## src/rtl/vga_fb_arbiter.sv

```systemverilog
// rtl/vga_fb_arbiter.sv - two-requester round-robin framebuffer write arbiter gated to vblank
//
// Purpose:
//   Serialises pixel writes from two requesters into a single framebuffer write
//   port. Each grant takes three cycles (IDLE -> ARB -> WRITE). Also produces a
//   start-of-vblank pulse and a per-frame write count.
//
// Configuration:
//   FB_BLANK_ONLY_EN  defined   : writes are only started while counterY >= V_ACTIVE
//                     undefined : writes may start on any line (tearing accepted)
//
// Ports:
//   clk, rst_n            pixel clock, synchronous active-low reset
//   counterY              current line from the sync generator
//   req0/1, addr0/1,
//   data0/1               write requests, held until acknowledged
//   ack0/1                one-cycle grant-complete pulses
//   fb_we, fb_addr,
//   fb_data               framebuffer write port
//   frame_tick            one-cycle pulse at the start of vertical blank
//   wr_count              saturating write count of the previous frame
module vga_fb_arbiter #(
  parameter int ADDR_W   = 13,
  parameter int DATA_W   = 12,
  parameter int V_ACTIVE = 480
) (
  input  logic              clk,
  input  logic              rst_n,
  input  logic [9:0]        counterY,
  input  logic              req0,
  input  logic              req1,
  input  logic [ADDR_W-1:0] addr0,
  input  logic [ADDR_W-1:0] addr1,
  input  logic [DATA_W-1:0] data0,
  input  logic [DATA_W-1:0] data1,
  output logic              ack0,
  output logic              ack1,
  output logic              fb_we,
  output logic [ADDR_W-1:0] fb_addr,
  output logic [DATA_W-1:0] fb_data,
  output logic              frame_tick,
  output logic [7:0]        wr_count
);

  localparam logic [9:0] LP_V_ACTIVE    = 10'(V_ACTIVE);
  localparam logic [9:0] LP_V_ACTIVE_M1 = 10'(V_ACTIVE - 1);

  typedef enum logic [1:0] {
    S_IDLE  = 2'd0,
    S_ARB   = 2'd1,
    S_WRITE = 2'd2
  } state_t;

  state_t            r_state;
  state_t            w_next;
  logic              w_load;
  logic              w_window;
  logic              w_any_req;
  logic              w_pick;
  logic              w_write;
  logic              r_last_served;
  logic              r_winner;
  logic [ADDR_W-1:0] r_fb_addr;
  logic [DATA_W-1:0] r_fb_data;
  logic [9:0]        r_prev_y;
  logic              r_frame_tick;
  logic [7:0]        r_wr_count;
  logic [7:0]        r_cnt;

`ifdef FB_BLANK_ONLY_EN
  assign w_window = (counterY >= LP_V_ACTIVE);
`else
  assign w_window = 1'b1;
`endif

  assign w_any_req = req0 | req1;
  // On a tie the requester that was not served last wins; otherwise the sole requester.
  assign w_pick    = (req0 && req1) ? ~r_last_served : req1;
  assign w_write   = (r_state == S_WRITE);

  always_comb begin
    w_next = r_state;
    w_load = 1'b0;
    case (r_state)
      S_IDLE: begin
        if (w_window && w_any_req) w_next = S_ARB;
      end
      S_ARB: begin
        // Requests are re-evaluated here so a dropped request or a closed window
        // abandons the grant before anything is written.
        if (w_window && w_any_req) begin
          w_load = 1'b1;
          w_next = S_WRITE;
        end else begin
          w_next = S_IDLE;
        end
      end
      S_WRITE: w_next = S_IDLE;
      default: w_next = S_IDLE;
    endcase
  end

  always_ff @(posedge clk) begin
    if (!rst_n) begin
      r_state       <= S_IDLE;
      r_last_served <= 1'b1;
      r_winner      <= 1'b0;
      r_fb_addr     <= '0;
      r_fb_data     <= '0;
    end else begin
      r_state <= w_next;
      if (w_load) begin
        r_winner  <= w_pick;
        r_fb_addr <= w_pick ? addr1 : addr0;
        r_fb_data <= w_pick ? data1 : data0;
      end
      if (w_write) r_last_served <= r_winner;
    end
  end

  // Vblank start is detected from the previous line value rather than from
  // counterY alone, so holding counterY at V_ACTIVE never retriggers the pulse.
  always_ff @(posedge clk) begin
    if (!rst_n) begin
      r_prev_y     <= '0;
      r_frame_tick <= 1'b0;
      r_wr_count   <= '0;
      r_cnt        <= '0;
    end else begin
      r_prev_y     <= counterY;
      r_frame_tick <= (r_prev_y == LP_V_ACTIVE_M1) && (counterY == LP_V_ACTIVE);
      if (r_frame_tick) begin
        r_wr_count <= r_cnt;
        r_cnt      <= {7'd0, w_write};
      end else if (w_write && (r_cnt != 8'hFF)) begin
        r_cnt <= r_cnt + 8'd1;
      end
    end
  end

  assign fb_we      = w_write;
  assign ack0       = w_write & ~r_winner;
  assign ack1       = w_write &  r_winner;
  assign fb_addr    = r_fb_addr;
  assign fb_data    = r_fb_data;
  assign frame_tick = r_frame_tick;
  assign wr_count   = r_wr_count;

endmodule
```

## config.mk

```make
export PLATFORM = ihp-sg13g2
export DESIGN_NAME = vga_fb_arbiter
export DESIGN_NICKNAME = d
export VERILOG_FILES = /design/src/rtl/vga_fb_arbiter.sv
export SDC_FILE = /design/constraint.sdc
export NUM_CORES = 1
export LEC_CHECK = 0
export BUFFER_PORTS_ARGS = -buffer_cell sg13g2_buf_4
export CAP_MARGIN = 20
export CORE_ASPECT_RATIO = 0.8
export CORE_MARGIN = 20
export CORE_UTILIZATION = 37
export CTS_CLUSTER_DIAMETER = 100
export DETAILED_ROUTE_END_ITERATION = 10
export HOLD_SLACK_MARGIN = 0.02
export PLACE_DENSITY = 0.71
export REMOVE_ABC_BUFFERS = 1
export SLEW_MARGIN = 20
export SYNTH_ARGS = -nofsm -noshare
export SYNTH_HDL_FRONTEND = slang
export SYNTH_SLANG_ARGS = --single-unit
```

## constraint.sdc

```tcl
create_clock -name clk -period 0.9 [get_ports clk]
set_input_delay 0.18 -clock clk [delete_from_list [all_inputs] [get_ports clk]]
set_output_delay 0.18 -clock clk [all_outputs]
set_load 0.01 [all_outputs]
```

==> impl_metrics.toml, run 1 <==
[min_path]
hold_depth = 2
hold_end = "r_prev_y[3]$_SDFF_PN0_"
hold_class = "input pin to register"
worstHoldStart = "counterY[3]"

[sta]
finalSetupViolCount = 27
worst_clock_skew_ps = 3.64
holdWs_ps = 88.6
worstMarginPinSlew_ps = 216
hold_viol_final = 0
rsz0062_at_grt = "yes"
finalCriticalPeriod_ps = 961
drv_fanout = 0
slew_headroom_pct = 91.4
layout_setup_ws_ps = -61.3
fin_setup_tns_ps = -1080
finalCritPeriodShare_pct = 107
fmax_mhz = 1040
drv_slew = 0

[power]
ir_worst_vdd_mv = 7.30
p_comb_share_pct = 14.0
leakage_nw = 377
p_clk_share_pct = 17.3
p_int_mw = 4.27
power.switching_mw = 0.900
pwr-share-seq_pct = 68.7
cellPowerDensity_nw_per_um2 = 691
p_sw_share_pct = 17.4

[logic_synthesis]
ys_ff_latch = 56
ys_seq_area_share_pct = 56.4
synth.distinct_cells = 28
ys_warn_count = 1
synth_top_cell_by_area = "dfrbpq_1"
synth_ff_type = "dfrbpq_1"
synth_area_leaders = "dfrbpq_1 (56%), a21oi_1 (8.8%), a21oi_2 (5.7%)"
syn_avg_cell_area_um2 = 17.8
syn_area_um2 = 4870
synthCells = 274
yosysTopAreaCellShare_pct = 56.4

[floorplanning]
die-area_um2 = 24000
die_h_um = 143
io_pins = 101
coreArea_um2 = 12500
rows = 26
initial_utilization_pct = 38.8
nWellTaps = 0
dieWidth_um = 168

[cts]
cts_inserted_buffers = 9
cts_max_path_buffers = 2
htree_levels = 3
clock_sinks = 56
tritoncts = "built"
worstSkewPairLatency_ps = 230
clkTransAtPathRegs_ps = 50
ctsHoldBuffers = 0
cts_root_buffer = "buf_4"

[placement]
placed_cell_area_um2 = 6960
port_buffers = 100
dp_hpwl_um = 9480
dp_cells = 457
place_congestion = 0.605

[detailed_routing]
wl_metal2_um = 6070
wl_metal3_um = 5610
drt_iter0_drc = 84
routed_wl_um = 11800
topRoutingLayerUsed = "Metal4"
wl_per_cell_um = 24.7
via_per_inst = 5.19
dr.pass1.iters = 4
routed-wl-metal4_um = 147
ant_nets = 0
vias = 2479
drc = 0

[critical_path]
critPathMaxFanout = 4
path_class = "register to output port"
worstPathCellList = "nand2b_2, buf_1, nor2_2, buf_8"
startpoint_type = "register"
r2r_slack_ps = -50
cp_num_buf_inv = 2
slowest_stage = "dfrbpq_2"
path_delay_family = "flip-flops"
r2r-end = "fb_data[3]$_SDFFE_PN0P_"
critical_path.max_stage_delay_ps = 200
endpoint_kind = "output port"
required_ps = 720
reg2regPathDepth = 6
r2r-start = "r_state[0]$_SDFFE_PN0P_"
arrival_ps = 780

[layout]
fin_area_um2 = 7480
diodes = 0
drive_above_1_share_pct = 41.2
finalNonFillerCells = 478
syn_to_final_growth_pct = 53.7
final_nets = 544

[global_route]
grt_pass1_wl_um = 18200
grt_pass1_vias = 2735
grt_util_all_layers_pct = 6.84
grt_overflow_total = 0
grt_max_degree = 9
antenna_found_initial = 0

[job]
cap_violations = 0

[status]
status = "finished, violations left"
violations = "negative setup slack"
-- cell families after synthesis --
group                  after synthesis  synth area share (%)
buffers and inverters               25                  5.14
AND/OR/NAND/NOR                     96                  18.1
other                                1                 0.149
AO/OA/AOI/OAI                       95                  19.9
flip-flops                          56                  56.4
multiplexers                         1                 0.373
-- power groups by stage --
stage | registers, mW | logic [mW] | clock network, mW
global placement | 3.59 | 0.639 | 0
CTS | 3.55 | 0.706 | 0.931
global route | 3.56 | 0.782 | 1.01
detailed placement | 3.60 | 0.642 | 0
floorplan | 3.60 | 0.199 | 0
finish | 3.55 | 0.724 | 0.895
-- per-stage QoR --
stage / setup slack [ps] / utilization, % / power, mW
after global routing: -125 / 59.6 / 5.35
after floorplan: -274 / - / 3.80
final: -61.3 / 59.6 / 5.17
after detailed placement: -49.7 / 55.4 / 4.24
after CTS: -92.1 / 58.7 / 5.19
after global placement: -33.0 / 55.4 / 4.23
-- flip-flops by register name, summed over array words and instances, names as in the netlist --
register and count:
frame_tick 1, r_winner 1, r_last_served 1, fb_addr 13, fb_data 12, r_prev_y 10, r_cnt 8, wr_count 8
r_state 2
-- metal layers --
metal   up-vias  track usage [%]
Metal5        -                0
Metal4        0                0
Metal3       25             11.7
Metal2     1086             16.3
Metal1     1368                -
-- worst max-delay path by stage --
| stage | startpoint | end | slack (ps) | cells past startpoint |
|---|---|---|---|---|
| global placement | req1 | fb_data[9]$_SDFFE_PN0P_ | -30 | 6 |
| finish | r_state[0]$_SDFFE_PN0P_ | ack1 | -60 | 4 |
| global route | r_state[0]$_SDFFE_PN0P_ | ack1 | -120 | 4 |
| CTS | r_state[0]$_SDFFE_PN0P_ | ack1 | -90 | 4 |
| floorplan | r_state[0]$_SDFFE_PN0P_ | r_winner$_SDFFE_PN0P_ | -270 | 4 |
| detailed placement | req1 | fb_data[9]$_SDFFE_PN0P_ | -50 | 6 |
-- timing repair --
action,in CTS,in global routing
setup buffers,7,5
hold endpoints to repair,0,0
resized for setup,42,15
setup endpoints to repair,29,38
pin swaps,29,9
-- cells in the final DEF (no fill, tap or decap), drive strengths merged --
| cell | count |
|---|---|
| and4 | 2 |
| nand2 | 12 |
| nor2 | 11 |
| inv | 6 |
| a21oi | 66 |
| dfrbpq | 56 |
| nand4 | 5 |
| nand2b | 11 |
| tiehi | 56 |
| nor4 | 3 |
| buf | 168 |
| a21o | 1 |
| mux2 | 1 |
| and2 | 12 |
| nand3b | 1 |
| nand3 | 25 |
| nor3 | 7 |
| or3 | 2 |
| nor2b | 5 |
| o21ai | 28 |
-- layout make-up --
class	count	area [um2]
clock buffer	9	131
sequential	56	2750
multi-input combinational	192	2050
fill	652	5060
tie	56	406
timing repair buffer	159	2100
inverter	6	47.2
-- synthesized netlist by cell type, types with 3 or more instances --
library cell and n:
and2_1 12, nand3_1 25, dfrbpq_1 56, inv_1 5
nor4_1 3, nor2b_1 5, nand4_1 5, buf_4 3
nor3_1 6, buf_1 9, o21ai_1 28, buf_2 4
nand2b_1 11, a21oi_1 47, a21oi_2 19, nand2_1 11
buf_8 3, nor2_1 10
(Power assumes the default switching activity.)
==> inputs of run 2 (changes only) <==
CORE_ASPECT_RATIO = 1.5   (was 0.8)
==> run 2 against run 1 <==
The flow still finishes with violations (negative setup slack); first-iteration DRC count grew 48%; sequential power about the same; clock-buffer cell count stayed put; critical endpoint is now fb_addr[9]$_SDFFE_PN0P_.
==> impl_metrics.toml, run 2 (synthesis gave the netlist of run 1 again) <==
[sta]
drv_fanout = 0
hold_viol_final = 0
fmax_mhz = 979
worst_clock_skew_ps = 3.58
finalCriticalPeriod_ps = 1020
worstMarginPinSlew_ps = 204
holdWs_ps = 85.4
finalSetupViolCount = 29
layout_setup_ws_ps = -122
drv_slew = 0
fin_setup_tns_ps = -2490
rsz0062_at_grt = "yes"
slew_headroom_pct = 91.9
finalCritPeriodShare_pct = 114

[cts]
clkTransAtPathRegs_ps = 50
cts_inserted_buffers = 9
cts_max_path_buffers = 2
tritoncts = "built"
htree_levels = 3
worstSkewPairLatency_ps = 240
clock_sinks = 56
cts_root_buffer = "buf_4"
ctsHoldBuffers = 0

[layout]
fin_area_um2 = 7440
final_nets = 543
drive_above_1_share_pct = 38.4
diodes = 0
layout_common_cells = "buf_4 (111), tiehi (56), dfrbpq_1 (49)"
largest_reg_flops = 13
finalNonFillerCells = 477
syn_to_final_growth_pct = 52.9
fin_util_pct = 58.7
final_common_cell = "buf_4"

[detailed_routing]
drc = 0
dr.pass1.iters = 4
ant_nets = 0
drt_iter0_drc = 124
routed_wl_um = 11900
vias = 2486
wl_per_cell_um = 24.9
via_per_inst = 5.21

[power]
cellPowerDensity_nw_per_um2 = 694
p_int_mw = 4.28
ir_worst_vdd_mv = 11.4
leakage_nw = 381
p_sw_share_pct = 17.0
power.switching_mw = 0.880
pwr-share-seq_pct = 68.7
p_clk_share_pct = 17.0
p_comb_share_pct = 14.2

[status]
status = "finished, violations left"
violations = "negative setup slack"

[critical_path]
worstPathCellList = "buf_1, inv_1, or3_2, buf_8, a21oi_1, a21oi_2"
path_class = "register to register"
arrival_ps = 1150
critPathMaxFanout = 8
endpoint_kind = "register"
required_ps = 1020
r2r_slack_ps = -120
critical_path.max_stage_delay_ps = 270
path_delay_family = "buffers and inverters"
slowest_stage = "or3_2"
startpoint_type = "register"
cp_num_buf_inv = 3

[floorplanning]
die-area_um2 = 24100
io_pins = 101
rows = 36
nWellTaps = 0
coreArea_um2 = 12700
dieWidth_um = 134
die_h_um = 180
initial_utilization_pct = 38.4

[placement]
dp_hpwl_um = 9850
dp_cells = 463
placed_cell_area_um2 = 7100
port_buffers = 100
place_congestion = 0.559

[min_path]
hold_class = "input pin to register"

[job]
cap_violations = 0

[global_route]
grt_max_degree = 9
grt_pass1_vias = 2685
grt_util_all_layers_pct = 7.04
grt_pass1_wl_um = 18400
antenna_found_initial = 0
grt_overflow_total = 0
==> run 2: final cells by class <==
cell class,count,area (um2)
Tie cell,56,406
Fill cell,683,5230
Inverter,6,34.5
Clock buffer,9,131
Timing Repair Buffer,158,2150
Multi-Input combinational cell,192,1960
Sequential cell,56,2760
==> run 2: routing by layer <==
| layer | global-route usage [%] | wire length [um] |
|---|---|---|
| Metal2 | 19.4 | 6720 |
| Metal3 | 9.91 | 4890 |
| Metal4 | 0 | 256 |
| Metal5 | 0 | 0 |
==> run 2: final timing paths <==
check / to / depth (start not counted) / from
min: r_prev_y[7]$_SDFF_PN0_ / 2 / counterY[7]
max reg2reg: fb_addr[9]$_SDFFE_PN0P_ / 6 / r_state[0]$_SDFFE_PN0P_
min reg2reg: frame_tick$_SDFF_PN0_ / 2 / r_prev_y[1]$_SDFF_PN0_
max: fb_addr[9]$_SDFFE_PN0P_ / 6 / r_state[0]$_SDFFE_PN0P_
==> run 2: power by group through the flow <==
stage	sequential (mW)	clock, mW	combinational (mW)
2_1_floorplan	3.60	0	0.199
3_5_place_dp	3.60	0	0.686
6_report	3.55	0.881	0.736
5_1_grt	3.55	1.00	0.800
4_1_cts	3.55	0.922	0.727
3_3_place_gp	3.59	0	0.676
==> run 2: what timing repair did <==
action,in CTS,in global routing
pin swaps,1,4
gates resized for setup,21,12
endpoints found under the setup margin,25,38
cloned,0,0
setup buffers,3,2
==> run 2: through the flow <==
step                      power, mW  setup WS [ps]
after floorplan                3.80           -274
after global placement         4.27          -32.9
after detailed placement       4.28          -40.2
after CTS                      5.20           -123
after global routing           5.35           -172
final                          5.16           -122
==> inputs of run 3 (changes only) <==
SKIP_CTS_REPAIR_TIMING = 1   (was unset)
==> run 3 against run 2 <==
Hold slack improved by 1.7 ps; the run still ends with negative setup slack unresolved; sequential share of layout area fell by 0.081 points; via count shrank 1.6%; first-iteration DRC count up 3.2%; utilization rose by 0.13 points; critical path depth decreased by 1; final cell count unchanged; largest cell class unchanged; critical endpoint is now ack0; global-route usage decreased by 0.071 points.
==> impl_metrics.toml, run 3 (synthesis gave the netlist of run 1 again) <==
[power]
cellPowerDensity_nw_per_um2 = 692
leakage_nw = 381
ir_worst_vdd_mv = 16.7
p_total_mw = 5.16

[detailed_routing]
ant_nets = 0
drt_iter0_drc = 128
via_per_inst = 5.13
drc = 0
vias = 2447
wl_per_cell_um = 24.9
dr.pass1.iters = 4
routed_wl_um = 11900

[sta]
layout_setup_ws_ps = -131
finalCritPeriodShare_pct = 115
rsz0062_at_grt = "yes"
slew_headroom_pct = 91.7
finalCriticalPeriod_ps = 1030
holdWs_ps = 87.0
drv_fanout = 0
fmax_mhz = 970
drv_slew = 0
finalSetupViolCount = 26
worst_clock_skew_ps = 3.59
hold_viol_final = 0
worstMarginPinSlew_ps = 207

[critical_path]
required_ps = 720
reg2regPathDepth = 6
r2r_slack_ps = -90
r2r-end = "fb_addr[1]$_SDFFE_PN0P_"
startpoint_type = "register"
critPathMaxFanout = 7
r2r-start = "r_state[0]$_SDFFE_PN0P_"
path_class = "register to output port"
arrival_ps = 850
endpoint_kind = "output port"

[cts]
worstSkewPairLatency_ps = 240
cts_inserted_buffers = 9
clkTransAtPathRegs_ps = 50
clock_sinks = 56
tritoncts = "built"
htree_levels = 3
cts_root_buffer = "buf_4"
cts_max_path_buffers = 2

[layout]
fill_cells = 685
layout_common_cells = "buf_4 (108), tiehi (56), dfrbpq_1 (49)"
final_nets = 543
diodes = 0
largest_reg_flops = 13
syn_to_final_growth_pct = 53.3
final_common_cell = "buf_4"
drive_above_1_share_pct = 37.7

[placement]
place_congestion = 0.559
dp_hpwl_um = 9850
dp_slack_ps = -40.2
port_buffers = 100

[status]
status = "finished, violations left"
violations = "negative setup slack"

[floorplanning]
rows = 36
coreArea_um2 = 12700
die-area_um2 = 24100
io_pins = 101
die_h_um = 180
nWellTaps = 0
initial_utilization_pct = 38.4
dieWidth_um = 134

[global_route]
grt_pass1_wl_um = 18200
grt_max_degree = 9
antenna_found_initial = 0
grt_overflow_total = 0
grt_util_all_layers_pct = 6.97
grt_pass1_vias = 2664

[job]
cap_violations = 0

[min_path]
hold_class = "input pin to register"
worstHoldStart = "counterY[7]"
hold_depth = 2
hold_end = "r_prev_y[7]$_SDFF_PN0_"
run 3: cell types whose count changed in the layout (fill, tap and decap cells not counted):
cell and delta:
a21oi_1 +7, a21oi_2 -7, and2_1 -1, and2_2 +1
buf_1 -1, buf_4 -3, buf_8 +4, inv_1 -1
inv_4 +1, nor2_1 -1, nor2_2 +1
run 3: layout make-up:
cell class | count | area [um2] | share of cell area (%)
tie | 56 | 406 | 5.45
timing repair buffer | 158 | 2200 | 29.5
sequential | 56 | 2760 | 36.9
multi-input combinational | 192 | 1930 | 25.9
inverter | 6 | 39.9 | 0.535
clock buffer | 9 | 131 | 1.75
run 3: how the worst max path moves through the flow:
stage | from | endpoint | slack, ps | cells past startpoint
2_1_floorplan | r_state[0]$_SDFFE_PN0P_ | r_winner$_SDFFE_PN0P_ | -270 | 4
3_3_place_gp | req1 | fb_data[11]$_SDFFE_PN0P_ | -30 | 6
3_5_place_dp | req1 | fb_data[9]$_SDFFE_PN0P_ | -40 | 6
4_1_cts | r_state[1]$_SDFFE_PN0P_ | ack0 | -170 | 5
5_1_grt | r_state[0]$_SDFFE_PN0P_ | ack0 | -190 | 5
6_report | r_state[0]$_SDFFE_PN0P_ | ack0 | -130 | 5
run 3: routing by layer:
| metal | track usage [%] | wire, um | up-vias |
|---|---|---|---|
| Metal5 | 0 | 0 | - |
| Metal4 | 0 | 90 | 0 |
| Metal3 | 9.82 | 4860 | 25 |
| Metal2 | 19.1 | 6910 | 1057 |
| Metal1 | - | - | 1365 |
run 3: critical path, stage by stage (launching register included):
cell and delay (ps):
dfrbpq_2 190, nand2b_1 110, buf_8 110, buf_8 70
nor2_2 60, buf_8 80
run 3: per-stage QoR:
stage / utilization (%) / cells / TNS, ps / cell area (um2)
6_report: 58.9 / 477 / -1560 / 7460
5_1_grt: 58.9 / 477 / -3050 / 7460
4_1_cts: 57.1 / 472 / -1010 / 7230
3_5_place_dp: 56.1 / 463 / -550 / 7100
3_3_place_gp: 56.1 / 463 / -218 / 7100
2_1_floorplan: - / 310 / -5400 / 5050
run 3: power breakdown:
part / internal (mW) / switching (mW) / total, mW
clock: 0.369 / 0.507 / 0.876
sequential: 3.50 / 0.0448 / 3.55
combinational: 0.415 / 0.319 / 0.735
total: 4.29 / 0.871 / 5.16
